## src/rtl/gnr_node_pkg.sv

```systemverilog
// Shared defaults and helpers for the multi-channel GRN node (gnr_node_mc).
package gnr_node_pkg;

    localparam int unsigned DIV_W_DEF   = 4;
    localparam int unsigned STAB_W_DEF  = 8;
    localparam int unsigned STAB_TH_DEF = 16;
    localparam int unsigned TRANS_CNT_W = 16;

    // Increment that sticks at max_v instead of wrapping.
    function automatic logic [31:0] sat_inc(input logic [31:0] v, input logic [31:0] max_v);
        return (v >= max_v) ? max_v : v + 32'd1;
    endfunction

    // A divide ratio of zero is meaningless; treat it as "update every start".
    function automatic logic [31:0] div_coerce(input logic [31:0] d);
        return (d == 32'd0) ? 32'd1 : d;
    endfunction

endpackage

```

## src/rtl/gnr_node_ch.sv

```systemverilog
// One GRN node channel: state register, update divider, no-change run counter and strobes.
// Optional per-channel transition counter when GNR_NODE_TRACE_EN is defined.
module gnr_node_ch
    import gnr_node_pkg::*;
#(
    parameter int unsigned WIDTH   = 1,
    parameter int unsigned DIV_W   = DIV_W_DEF,
    parameter int unsigned STAB_W  = STAB_W_DEF,
    parameter int unsigned STAB_TH = STAB_TH_DEF
) (
    input  logic                   clk,
    input  logic                   rst,
    input  logic                   reset_nos,
    input  logic [WIDTH-1:0]       init_state,
    input  logic [DIV_W-1:0]       div_cfg,
    input  logic                   start,
    input  logic [WIDTH-1:0]       next_s,
    output logic [WIDTH-1:0]       s,
    output logic                   upd,
    output logic                   chg,
    output logic                   stable,
    output logic [TRANS_CNT_W-1:0] trans_cnt
);

    localparam logic [31:0] RUN_MAX = (32'd1 << STAB_W) - 32'd1;
    localparam logic [31:0] TRC_MAX = (32'd1 << TRANS_CNT_W) - 32'd1;

    logic [DIV_W-1:0]  cnt, cnt_nx;
    logic [DIV_W-1:0]  div_r, div_nx;
    logic [STAB_W-1:0] run, run_nx;
    logic [WIDTH-1:0]  s_nx;
    logic              upd_nx, chg_nx, stable_nx;

    // Priority: reset_nos over start; a start landing on cnt==0 commits next_s.
    always_comb begin
        s_nx      = s;
        cnt_nx    = cnt;
        div_nx    = div_r;
        run_nx    = run;
        upd_nx    = 1'b0;
        chg_nx    = 1'b0;
        stable_nx = stable;
        if (reset_nos) begin
            s_nx      = init_state;
            cnt_nx    = '0;
            div_nx    = DIV_W'(div_coerce(32'(div_cfg)));
            run_nx    = '0;
            stable_nx = 1'b0;
        end else if (start) begin
            if (cnt == '0) begin
                s_nx      = next_s;
                cnt_nx    = div_r - DIV_W'(1);
                upd_nx    = 1'b1;
                chg_nx    = (next_s != s);
                run_nx    = chg_nx ? '0 : STAB_W'(sat_inc(32'(run), RUN_MAX));
                stable_nx = (32'(run_nx) >= 32'(STAB_TH));
            end else begin
                cnt_nx = cnt - DIV_W'(1);
            end
        end
    end

    always_ff @(posedge clk) begin
        if (rst) begin
            s      <= '0;
            cnt    <= '0;
            div_r  <= DIV_W'(1);
            run    <= '0;
            upd    <= 1'b0;
            chg    <= 1'b0;
            stable <= 1'b0;
        end else begin
            s      <= s_nx;
            cnt    <= cnt_nx;
            div_r  <= div_nx;
            run    <= run_nx;
            upd    <= upd_nx;
            chg    <= chg_nx;
            stable <= stable_nx;
        end
    end

`ifdef GNR_NODE_TRACE_EN
    // Transition counter survives reset_nos; only rst clears it.
    logic [TRANS_CNT_W-1:0] trc_r;

    always_ff @(posedge clk) begin
        if (rst) begin
            trc_r <= '0;
        end else if (chg_nx) begin
            trc_r <= TRANS_CNT_W'(sat_inc(32'(trc_r), TRC_MAX));
        end
    end

    assign trans_cnt = trc_r;
`else
    assign trans_cnt = '0;
`endif

endmodule

```

## src/rtl/gnr_node_mc.sv

```systemverilog
// Multi-channel GRN Boolean-network node: NCH independent gnr_node_ch instances on flat buses.
// Define GNR_NODE_TRACE_EN to enable per-channel transition counters on trans_cnt.
module gnr_node_mc
    import gnr_node_pkg::*;
#(
    parameter int unsigned NCH     = 2,
    parameter int unsigned WIDTH   = 1,
    parameter int unsigned DIV_W   = DIV_W_DEF,
    parameter int unsigned STAB_W  = STAB_W_DEF,
    parameter int unsigned STAB_TH = STAB_TH_DEF
) (
    input  logic                       clk,
    input  logic                       rst,
    input  logic                       reset_nos,
    input  logic [WIDTH-1:0]           init_state,
    input  logic [NCH*DIV_W-1:0]       div_cfg,
    input  logic [NCH-1:0]             start,
    input  logic [NCH*WIDTH-1:0]       next_s,
    output logic [NCH*WIDTH-1:0]       s,
    output logic [NCH-1:0]             upd,
    output logic [NCH-1:0]             chg,
    output logic [NCH-1:0]             stable,
    output logic [NCH*TRANS_CNT_W-1:0] trans_cnt
);

    for (genvar c = 0; c < NCH; c++) begin : g_ch
        gnr_node_ch #(
            .WIDTH  (WIDTH),
            .DIV_W  (DIV_W),
            .STAB_W (STAB_W),
            .STAB_TH(STAB_TH)
        ) u_ch (
            .clk       (clk),
            .rst       (rst),
            .reset_nos (reset_nos),
            .init_state(init_state),
            .div_cfg   (div_cfg[c*DIV_W +: DIV_W]),
            .start     (start[c]),
            .next_s    (next_s[c*WIDTH +: WIDTH]),
            .s         (s[c*WIDTH +: WIDTH]),
            .upd       (upd[c]),
            .chg       (chg[c]),
            .stable    (stable[c]),
            .trans_cnt (trans_cnt[c*TRANS_CNT_W +: TRANS_CNT_W])
        );
    end

endmodule

```

## config.mk

```make
export PLATFORM = asap7
export DESIGN_NAME = gnr_node_mc
export DESIGN_NICKNAME = d
export VERILOG_FILES = /design/src/rtl/gnr_node_pkg.sv /design/src/rtl/gnr_node_ch.sv /design/src/rtl/gnr_node_mc.sv
export SDC_FILE = /design/constraint.sdc
export NUM_CORES = 1
export LEC_CHECK = 0
export ABC_AREA = 0
export BUFFER_PORTS_ARGS = -buffer_cell BUFx2_ASAP7_75t_R
export CORE_ASPECT_RATIO = 2
export CORE_MARGIN = 1
export CORE_UTILIZATION = 50
export CORNER = BC
export CTS_CLUSTER_DIAMETER = 8
export CTS_CLUSTER_SIZE = 8
export DETAILED_ROUTE_END_ITERATION = 12
export PLACE_DENSITY = 0.75
export SYNTH_ARGS = -nofsm -noshare
export SYNTH_HDL_FRONTEND = slang
export SYNTH_SLANG_ARGS = --single-unit
```

## constraint.sdc

```tcl
# times in ps, capacitances in fF
create_clock -name clk -period 397 [get_ports clk]
set_input_delay 0 -clock clk [delete_from_list [all_inputs] [get_ports clk]]
set_output_delay 0 -clock clk [all_outputs]
set_load 1 [all_outputs]
```

# Yosys cells after proc, flatten, opt, wreduce, memory -nomap -nowiden
# Cells that the tools add are included.
# Widths: inputs -> output; s select.
# word_totals
regBits	40
inputBits	16
output_inout_bits	40
elab_cells	63
# op_classes
addsub	6
order_cmp	4
eq_ne	2
muxes	16
bitwise_logic	4
reduce_logical	17
# op_table
cell	count
$mux 8	4
$add 8x1->8 const B	2
$ge 8x5->1 const B	2
$ge 8x8->1 const B	2
$logic_not 4->1	4
$mux 4	4
$sub 4x1->4 const B	4
$mux 1	8
$reduce_and 2->1	4
$reduce_bool 2->1	4
$reduce_or 4->1	2
$reduce_or 3->1	2
$not 1->1	4
$ne 1x1->1	2
$reduce_or 2->1	1

# Depth between registers and ports, before layout
# Gate-level depths: netlist (run 1).
# depth
ltp_word	4
depth_mapped	6

# Modules after synthesis
# Synthesis (run 1) repeated with hierarchy kept, for this count alone.
# hier_totals
cells_unflattened	278
hier_area_um2	34.176
# modules_own_cells
module	n_inst	cells_each	area_per_inst_um2	seq_area_each_um2
gnr_node_ch	2	139	17.088	5.832

# Worst setup path after synthesis (run 1)
# Ideal clock, no wire load.
# synth_path
path_kind	flip-flop to flip-flop
startpoint	register g_ch[0].u_ch.run[0]
endpoint	register g_ch[0].u_ch.run[0]
setup_ps	15.1
t_arrival_ps	148.8
required_ps	381.9
path_slack_ps	233.2
path_stages_with_launch	6
path_buffers	1
period_less_slack_ps	163.8
path_cell_list	DFFHQNx1 BUFx6f OR5x1 NOR2x1 OA211x2 OA21x2
# synth_between
elab_chain_cells	3
# synth_rtl
item	line_no	source
from (decl)	gnr_node_ch.sv:30	logic [STAB_W-1:0] run, run_nx;
from (signal assigned)	gnr_node_ch.sv:76	run <= run_nx;
$add 8x1->8 / $ge 8x8->1 (equally long branches)	gnr_node_pkg.sv:11	return (v >= max_v) ? max_v : v + 32'd1;
$mux 8 (*)	gnr_node_pkg.sv:11	
$mux 8 (*)	gnr_node_ch.sv:55	run_nx = chg_nx ? '0 : STAB_W'(sat_inc(32'(run), RUN_MAX));
# Every way passes the cells marked *; elsewhere a longest branch is shown, timed or not.
# A chain may end at the register's enable or synchronous reset.

# Worst setup path after layout (run 1)
# layout_path
startpoint	register g_ch[1].u_ch.cnt[0]
endpoint	register g_ch[1].u_ch.s
# layout_between
elab_chain_cells	3
# layout_rtl
item	line_no	source
from (decl)	gnr_node_ch.sv:28	logic [DIV_W-1:0] cnt, cnt_nx;
from (signal assigned)	gnr_node_ch.sv:74	cnt <= cnt_nx;
$logic_not 4->1	gnr_node_ch.sv:50	if (cnt == '0) begin
$reduce_bool 2->1 (no source line)	n/a	
$reduce_and 2->1 (no source line)	n/a	
to (signal assigned)	gnr_node_ch.sv:73	s <= s_nx;
to (decl)	gnr_node_ch.sv:18	output logic [WIDTH-1:0] s,
# Every way passes these cells.

==> impl_metrics.yaml, run 1 <==
cells_and_area:
  area_delta_synth_final_pct: 14.9
  multi_input_area_um2: 15.8
  diodes: 0
  nets: 335
  regArea_um2: 11.7
  drive_above_1_share_pct: 37.8
  fillers: 344
sta:
  grt_setup_unrepaired: "no"
  finalCritPeriodShare_pct: 45.4
  finClkSkew_ps: 2.88
  setup_viol: 0
  relSlewSlack_pct: 64.7
  final-hold-violation-count: 0
  drv_slew: 0
  period_minus_slack_ps: 180
  worst_pin_slew_ps: 113
  tns_ps: 0
  fmax_mhz: 5550
  setup_ws_ps: 217
setup_path:
  crit_path_end_kind: "register"
  slowest_stage: "OR4x1"
  critPathMaxStageDelay_ps: 55
  cp_cell_sequence: "NAND2x1 -> OR4x1 -> OA21x2 -> AO21x1 -> BUFx2"
  start_kind: "register"
  critPathMaxFanout: 12
  cpLargestDelayFamily: "simple AND/OR/NAND/NOR gates"
  worstPathRequired_ps: 438
  critical_path_buf_inv_count: 1
  arrival_ps: 221
  crit_type: "reg2reg"
min_path:
  hold_path_class: "in2reg"
cts:
  cts_setup_buffers: 0
  clk_latency_ps: 42
  clockRootBuffer: "BUFx4"
  path_clk_slew_ps: 17
  cts_made_buffers: 5
  cts_tree: "built"
  holdBufCountCts: 28
  htreeDepth: 2
  clkSinkCount: 40
  cts_resized: 0
  cts_buffer_depth: 2
floorplanning:
  start_util_pct: 50.9
  die_area_um2: 104
  rows: 42
  die_x_um: 7.72
  coreArea_um2: 64.3
  die_y_um: 13.4
  ioPinCount: 56
routing:
  wl_m2_um: 192
  drc: 0
  m3_length_um: 273
  wl_per_cell_um: 1.35
  routed_wirelength_um: 547
  routed_via_density: 5.69
  drt-pass1-iter-count: 4
  postRouteAntennaNets: 0
  via_count: 2300
  wl_m4_um: 40
  drtIter0Drc: 48
run_status:
  status: "complete, no violations"
global_route:
  track_usage_pct: 6.64
  grt_first_pass_wirelength_um: 925
  grt_pass1_vias: 2267
  overflow: 0
  grt_max_degree: 25
synthesis:
  synth_area_um2: 32.7
  synth_fa_ha_area_share_pct: 0
  yosys_register_bits: 40
  synthDistinctLibCells: 32
  ys_seq_area_share_pct: 35.7
  netlist_instances: 277
  synthXorXnorAreaFrac_pct: 1.96
  synth_compound_area_share_pct: 22.8
  yosys.area_share.simple_pct: 23.7
  syn_avg_cell_area_um2: 0.118
  synth_comb_area_leader: "simple AND/OR/NAND/NOR gates"
  synth_warnings: 1
run:
  maxCapViolCount: 0
power_and_ir_drop:
  p_leak_nw: 22.1
  power_density_mw_per_mm2: 9110
  total_power_mw: 0.342
  vdd_drop_max_mv: 4.13
place:
  place_ws_ps: 218
  portBuffers: 23
  dp.final_hpwl_um: 387
  gp_congestion: 0.519
[path summary, 6_finish.rpt]
kind              cells past startpoint             startpoint  slack (ps)                    end
setup / recovery                      5    g_ch[1].u_ch.cnt[0]         217         g_ch[1].u_ch.s
hold / removal                        4              next_s[0]           1    g_ch[0].u_ch.run[5]
setup reg to reg                      5    g_ch[1].u_ch.cnt[0]         217         g_ch[1].u_ch.s
hold reg to reg                       2  g_ch[1].u_ch.div_r[0]          48  g_ch[1].u_ch.div_r[0]
[per-stage QoR]
| step | hold WS [ps] | area, um2 | std cells | utilization [%] |
|---|---|---|---|---|
| 5_1_grt | 1.29 | 37.6 | 404 | 58.5 |
| 3_5_place_dp | 23.4 | 34.7 | 368 | 53.9 |
| 4_1_cts | 0.563 | 37.6 | 404 | 58.5 |
| 6_report | 1.29 | 37.6 | 404 | 58.5 |
| 2_1_floorplan | 9.89 | 34.1 | 308 | - |
| 3_3_place_gp | 23.3 | 34.7 | 368 | 53.9 |
[cells in the final DEF (no fill, tap or decap), types with 2 or more instances in the layout]
master / instances
AO21x1: 19
OR3x1: 9
AND2x2: 13
OA211x2: 15
TIELOx1: 32
OAI21x1: 9
OR5x1: 2
BUFx4: 5
AO32x1: 5
INVx1: 37
NAND2x1: 15
OR4x1: 5
OA21x2: 16
NAND3x1: 2
NOR2x1: 7
AND5x1: 3
AND3x1: 9
BUFx2: 52
DFFHQNx1: 40
XNOR2x2: 2
XOR2x2: 2
OR2x2: 9
NOR3x1: 2
[tightest hold or removal path, delay by kind of cell]
family | cells | cell delay (ps)
xor gates and xnor gates | 1 | 25
AOI/OAI and AO/OA | 2 | 18
buffers and inverters | 1 | 12
[state kept, by name, summed over array words and instances (netlist names)]
signal	count
g_ch.u_ch.cnt	8
g_ch.u_ch.div_r	8
g_ch.u_ch.upd	2
g_ch.u_ch.chg	2
g_ch.u_ch.stable	2
g_ch.u_ch.s	2
g_ch.u_ch.run	16
[kinds of logic (layout without fill, tap and decap cells)]
logic type / after synthesis / count (layout)
flip-flops: 40 / 40
other: 1 / 32
buffers and inverters: 84 / 96
AO/OA/AOI/OAI: 68 / 68
AND/OR/NAND/NOR: 80 / 80
XOR/XNOR: 4 / 4
[area by class of cell]
type | count | share of cell area [%]
clock buffer | 7 | 2.17
clock inverter | 1 | 0.194
inverter | 37 | 4.31
multi-input combinational | 152 | 42.2
sequential | 40 | 31.0
tap | 84 | 6.52
tie | 32 | 3.72
timing repair buffer | 51 | 9.89
[metal layers]
metal | up-vias | share of wire, % | global-route usage (%)
M7 | - | 0 | 0
M6 | 0 | 0 | 0
M5 | 0 | 7.3 | 3.60
M4 | 51 | 7.3 | 2.70
M3 | 112 | 50 | 13.3
M2 | 1189 | 35 | 12.9
M1 | 948 | - | -
[power breakdown]
part           switching, mW  total (mW)  internal [mW]
clock                 0.0502       0.102         0.0517
combinational         0.0367      0.0753         0.0385
sequential           0.00593       0.165          0.159
total                 0.0929       0.342          0.249
[Yosys cell counts]
cell type	count	area (um2)
BUFx2	43	3.13
DFFHQNx1	40	11.7
INVx1	37	1.62
AO21x1	19	1.66
OA21x2	16	1.63
NAND2x1	15	1.31
OA211x2	15	1.75
AND2x2	13	1.14
AND3x1	9	0.787
OAI21x1	9	1.05
OR2x2	9	0.787
OR3x1	9	0.787
NOR2x1	7	0.612
AO32x1	5	0.583
OR4x1	5	0.510
AND5x1	3	0.350
BUFx3	3	0.262
NAND3x1	2	0.321
NOR3x1	2	0.321
OR5x1	2	0.233
XNOR2x2	2	0.321
XOR2x2	2	0.321
AND3x2	1	0.102
AND4x1	1	0.102
AND5x2	1	0.292
AO31x2	1	0.233
AOI21x1	1	0.117
AOI221x1	1	0.204
BUFx6f	1	0.146
OA31x2	1	0.219
OR3x2	1	0.102
TIELOx1	1	0.0437
Power figures use the tool's default switching activity.
==> run 2: changes to the inputs <==
clock period = 180 ps   (was 397 ps; I/O delays follow)
==> run 2 against run 1 <==
Clock power up 120%. Cell area up 2.5%. Register-to-register slack worse by 200 ps. Hold slack worse by 0.62 ps. Worst setup slack worse by 200 ps. Highest routed layer unchanged. Global-route usage down 0.11 points. Final cell count up 2.5%. Total power up 120%. Sequential share of layout area down 0.76 points. Critical endpoint is now g_ch[0].u_ch.run[6]. Clock-buffer cell count unchanged.
==> impl_metrics.yaml, run 2 (synthesis gave the netlist of run 1 again) <==
run_status:
  status: "complete, no violations"
cells_and_area:
  largest_register_ffs: 16
  diodes: 0
  final_cell_mix: "51 x BUFx2, 40 x DFFHQNx1, 37 x INVx1, 32 x TIELOx1, 19 x AO21x1"
  area_delta_synth_final_pct: 17.8
  final_common_cell: "BUFx2"
  drive_above_1_share_pct: 39.7
  top_register: "g_ch.u_ch.run"
  nets: 345
  finish.utilization_pct: 59.9
  reg_top3: "g_ch.u_ch.run x16, g_ch.u_ch.cnt x8, g_ch.u_ch.div_r x8"
  final_area_um2: 38.5
setup_path:
  start_kind: "register"
  worstPathRequired_ps: 221
  crit_path_end_kind: "register"
  arrival_ps: 208
  slowest_stage: "DFFHQNx1"
  cp_cell_sequence: "INVx1 -> OR3x2 -> BUFx6f -> OR4x1 -> AND3x2"
  critical_path_buf_inv_count: 2
  cpLargestDelayFamily: "simple AND/OR/NAND/NOR gates"
  critPathMaxFanout: 9
  worstSetupStartpoint: "g_ch[0].u_ch.cnt[3]"
  critPathMaxStageDelay_ps: 50
  r2r_start: "g_ch[0].u_ch.cnt[3]"
  reg2reg_slack_ps: 13
  crit_type: "reg2reg"
cts:
  path_clk_slew_ps: 18
  cts_buffer_depth: 2
  clk_latency_ps: 42
  htreeDepth: 2
  cts_tree: "built"
  cts_setup_buffers: 0
  cts_resized: 0
  clockRootBuffer: "BUFx4"
  clkSinkCount: 40
  cts_made_buffers: 5
power_and_ir_drop:
  p_int_mw: 0.557
  power_density_mw_per_mm2: 19800
  seq_power_share_pct: 47.5
  p_comb_share_pct: 23.0
  vdd_drop_max_mv: 9.96
  power.switching_mw: 0.207
  sw_frac_of_total_pct: 27.1
  clkPwrFrac_pct: 29.5
  p_leak_nw: 23.4
routing:
  drc: 0
  wl_per_cell_um: 1.30
  drt-pass1-iter-count: 2
  postRouteAntennaNets: 0
  m3_length_um: 273
  dr.max_layer_used: "M5"
  via_count: 2332
  drtIter0Drc: 52
  routed_via_density: 5.63
  wl_m2_um: 190
  routed_wirelength_um: 539
  wl_m4_um: 44
sta:
  finalCritPeriodShare_pct: 93.0
  relSlewSlack_pct: 74.0
  fmax_mhz: 5980
  tns_ps: 0
  finClkSkew_ps: 2.82
  setup_viol: 0
  drv_slew: 0
  grt_setup_unrepaired: "no"
  setup_ws_ps: 12.7
  period_minus_slack_ps: 167
  worst_pin_slew_ps: 83.1
  holdWs_ps: 0.670
  final-hold-violation-count: 0
global_route:
  grt_pass1_vias: 2291
  track_usage_pct: 6.53
  overflow: 0
  grt_first_pass_wirelength_um: 922
  grt_max_degree: 17
floorplanning:
  ioPinCount: 56
  coreArea_um2: 64.3
  die_y_um: 13.4
  start_util_pct: 50.9
  die_area_um2: 104
  die_x_um: 7.72
  rows: 42
place:
  gp_congestion: 0.526
  place_ws_ps: 13.7
  place_area_um2: 35.7
  portBuffers: 23
  dp.final_hpwl_um: 413
min_path:
  hold_path.startpoint: "next_s[0]"
  hold_path_class: "in2reg"
run:
  maxCapViolCount: 0
[run 2: cell count changes in the layout (fill, tap and decap cells not counted), sizes merged]
cell  change
BUF      +10
[run 2: final timing paths]
| path | endpoint | cells after the start |
|---|---|---|
| worst min-delay path | g_ch[0].u_ch.run[5] | 4 |
| worst max register to register | g_ch[0].u_ch.run[6] | 5 |
| worst max-delay path | g_ch[0].u_ch.run[6] | 5 |
| worst min register to register | g_ch[1].u_ch.div_r[0] | 2 |
[run 2: timing repair]
| action | 4_1_cts | 5_1_grt |
|---|---|---|
| setup endpoints to repair | 0 | 0 |
| hold buffers | 27 | 0 |
| endpoints found under the hold margin | 16 | 0 |
[run 2: metrics by stage]
step | power (mW) | cells
2_1_floorplan | 0.526 | 308
3_3_place_gp | 0.535 | 379
3_5_place_dp | 0.537 | 379
4_1_cts | 0.767 | 414
5_1_grt | 0.784 | 414
6_report | 0.764 | 414
[run 2: worst register-to-register path: stages, from the launching register on]
cell and delay (ps):
DFFHQNx1 50, INVx1 17, OR3x2 37, BUFx6f 22, OR4x1 27, AND3x2 14
[run 2: per-layer routing]
metal / track usage, % / vias up
M1: - / 968
M7: 0 / -
M6: 0 / 0
M2: 13.1 / 1179
M3: 13.7 / 142
M5: 2.70 / 0
M4: 2.22 / 43
[run 2: final cells by class]
type | instances | area, um2
inverters | 37 | 1.62
clock inverters | 1 | 0.0729
well taps | 84 | 2.45
multi-input cells | 152 | 15.8
fillers | 344 | 25.8
flip-flops and latches | 40 | 11.7
clock buffers | 7 | 0.816
repair buffers | 61 | 4.67
tie cells | 32 | 1.40
[run 2: power by group through the flow]
stage,Clock [mW],Combinational (mW),Sequential (mW)
after detailed placement,0,0.162,0.375
after global routing,0.237,0.184,0.363
after global placement,0,0.160,0.375
after floorplan,0,0.152,0.374
after CTS,0.229,0.175,0.363
final,0.226,0.176,0.363
==> run 3: changes to the inputs <==
clock period = 160 ps   (was 180 ps; I/O delays follow)
==> run 3 against run 2 <==
Final cell count up 3.9%. Clock skew down 0.34 ps. Register-to-register slack worse by 9.9 ps. Total power up 10%. Clock-buffer cell count unchanged. Sequential cell count unchanged. Maximum frequency up 6.4%. Cell area up 4.0%. Sequential power up 13%. Critical path type unchanged. Via count up 3.1%. Largest cell class unchanged. Core utilization up 2.4 points. Combinational power up 18%.
==> impl_metrics.yaml, run 3 (synthesis gave the netlist of run 1 again) <==
cts:
  clkSinkCount: 40
  cts_setup_buffers: 0
  path_clk_slew_ps: 17
  cts_tree: "built"
  htreeDepth: 2
  clockRootBuffer: "BUFx4"
  cts_made_buffers: 5
  cts_buffer_depth: 2
  clk_latency_ps: 42
cells_and_area:
  regArea_um2: 11.7
  nets: 362
  multi_input_area_um2: 16.0
  fillers: 369
  top_register: "g_ch.u_ch.run"
  reg_top3: "g_ch.u_ch.run x16, g_ch.u_ch.cnt x8, g_ch.u_ch.div_r x8"
  layoutNonFillerInstCount: 430
  diodes: 0
  largest_register_ffs: 16
  drive_above_1_share_pct: 43.4
  area_delta_synth_final_pct: 22.5
  final_common_cell: "BUFx2"
  final_cell_mix: "50 x BUFx2, 38 x DFFHQNx1, 37 x INVx1, 32 x TIELOx1, 27 x BUFx3"
routing:
  via_count: 2404
  drt-pass1-iter-count: 4
  routed_wirelength_um: 576
  postRouteAntennaNets: 0
  drc: 0
  drtIter0Drc: 44
  routed_via_density: 5.59
  wl_per_cell_um: 1.34
sta:
  worst_pin_slew_ps: 86.1
  drv_slew: 0
  relSlewSlack_pct: 73.1
  grt_setup_unrepaired: "no"
  setup_viol: 0
  finalCritPeriodShare_pct: 98.3
  fmax_mhz: 6360
  period_minus_slack_ps: 157
  final-hold-violation-count: 0
  finClkSkew_ps: 2.48
  setup_ws_ps: 2.74
setup_path:
  cp_cell_sequence: "NAND2x1 -> OR4x1 -> BUFx3 -> OA21x2 -> AO21x1 -> BUFx2"
  critical_path_buf_inv_count: 2
  crit_type: "reg2reg"
  cpLargestDelayFamily: "flip-flops"
  start_kind: "register"
  slowest_stage: "DFFHQNx1"
  critPathMaxStageDelay_ps: 50
  worstPathRequired_ps: 201
  critPathMaxFanout: 5
  crit_path_end_kind: "register"
  arrival_ps: 198
floorplanning:
  ioPinCount: 56
  coreArea_um2: 64.3
  die_area_um2: 104
  die_y_um: 13.4
  start_util_pct: 50.9
  die_x_um: 7.72
  rows: 42
power_and_ir_drop:
  power_density_mw_per_mm2: 21000
  sw_frac_of_total_pct: 27.3
  power.switching_mw: 0.230
  p_leak_nw: 25.6
  seq_power_share_pct: 48.6
  p_int_mw: 0.611
  p_comb_share_pct: 24.6
  clkPwrFrac_pct: 26.8
  vdd_drop_max_mv: 11.9
global_route:
  overflow: 0
  track_usage_pct: 7.29
  grt_max_degree: 16
  grt_first_pass_wirelength_um: 995
  grt_pass1_vias: 2419
min_path:
  hold_path_class: "in2reg"
place:
  dp.final_hpwl_um: 452
  dp.cells: 396
  portBuffers: 23
  gp_congestion: 0.533
  place_ws_ps: 3.36
run_status:
  status: "complete, no violations"
run:
  maxCapViolCount: 0
## run 3: cell types whose count changed in the layout (fill, tap and decap cells not counted), sizes merged
cell	change
BUF	+17
INV	-1
## run 3: area by class of cell
class | count | area share (%)
Inverter | 37 | 4.04
Timing Repair Buffer | 78 | 15.4
Tap cell | 84 | 6.11
Sequential cell | 40 | 29.2
Multi-Input combinational cell | 152 | 40.0
Clock buffer | 7 | 1.86
Tie cell | 32 | 3.49
## run 3: worst reg2reg max path: cells and delay by family, from the launching register on
family / cells / stage delay (ps)
AND/OR/NAND/NOR: 2 / 43
AO/OA/AOI/OAI: 2 / 32
flip-flops: 1 / 50
buffers and inverters: 2 / 32
## run 3: routing by layer
layer,wire length [um],GRT usage [%],up-vias
M7,0,0,-
M6,0,0,0
M5,37,3.32,0
M4,48,2.98,45
M3,300,15.8,122
M2,189,13.2,1236
M1,-,-,1001
## run 3: metrics by stage
step / setup TNS (ps) / instance area [um2] / hold WS, ps / utilization (%) / total power, mW
5_1_grt: 0 / 40.1 / 0.833 / 62.3 / 0.864
6_report: 0 / 40.1 / 1.43 / 62.3 / 0.841
3_3_place_gp: 0 / 37.3 / 23.2 / 58.1 / 0.610
3_5_place_dp: 0 / 37.3 / 23.4 / 58.1 / 0.613
2_1_floorplan: -8.25 / 34.3 / 9.89 / - / 0.595
4_1_cts: 0 / 40.1 / 0.362 / 62.3 / 0.843
## run 3: timing repair
| item | in CTS | in global routing |
|---|---|---|
| hold buffers | 27 | 0 |
| endpoints found under the setup margin | 0 | 1 |
| resized for setup | 0 | 2 |
| hold endpoints to repair | 15 | 0 |
## run 3: worst paths after layout
| kind | from | cells after the start | endpoint | slack, ps |
|---|---|---|---|---|
| worst max-delay path | g_ch[1].u_ch.cnt[0] | 6 | g_ch[1].u_ch.s | 3 |
| worst min-delay path | next_s[0] | 4 | g_ch[0].u_ch.run[5] | 1 |
| worst max register to register | g_ch[1].u_ch.cnt[0] | 6 | g_ch[1].u_ch.s | 3 |
| worst min register to register | g_ch[1].u_ch.div_r[0] | 2 | g_ch[1].u_ch.div_r[0] | 46 |
## run 3: power groups by stage
stage | Sequential, mW | Clock [mW] | Combinational [mW]
floorplan | 0.421 | 0 | 0.174
global placement | 0.422 | 0 | 0.188
detailed placement | 0.422 | 0 | 0.191
CTS | 0.409 | 0.229 | 0.206
global route | 0.410 | 0.237 | 0.217
finish | 0.409 | 0.225 | 0.207
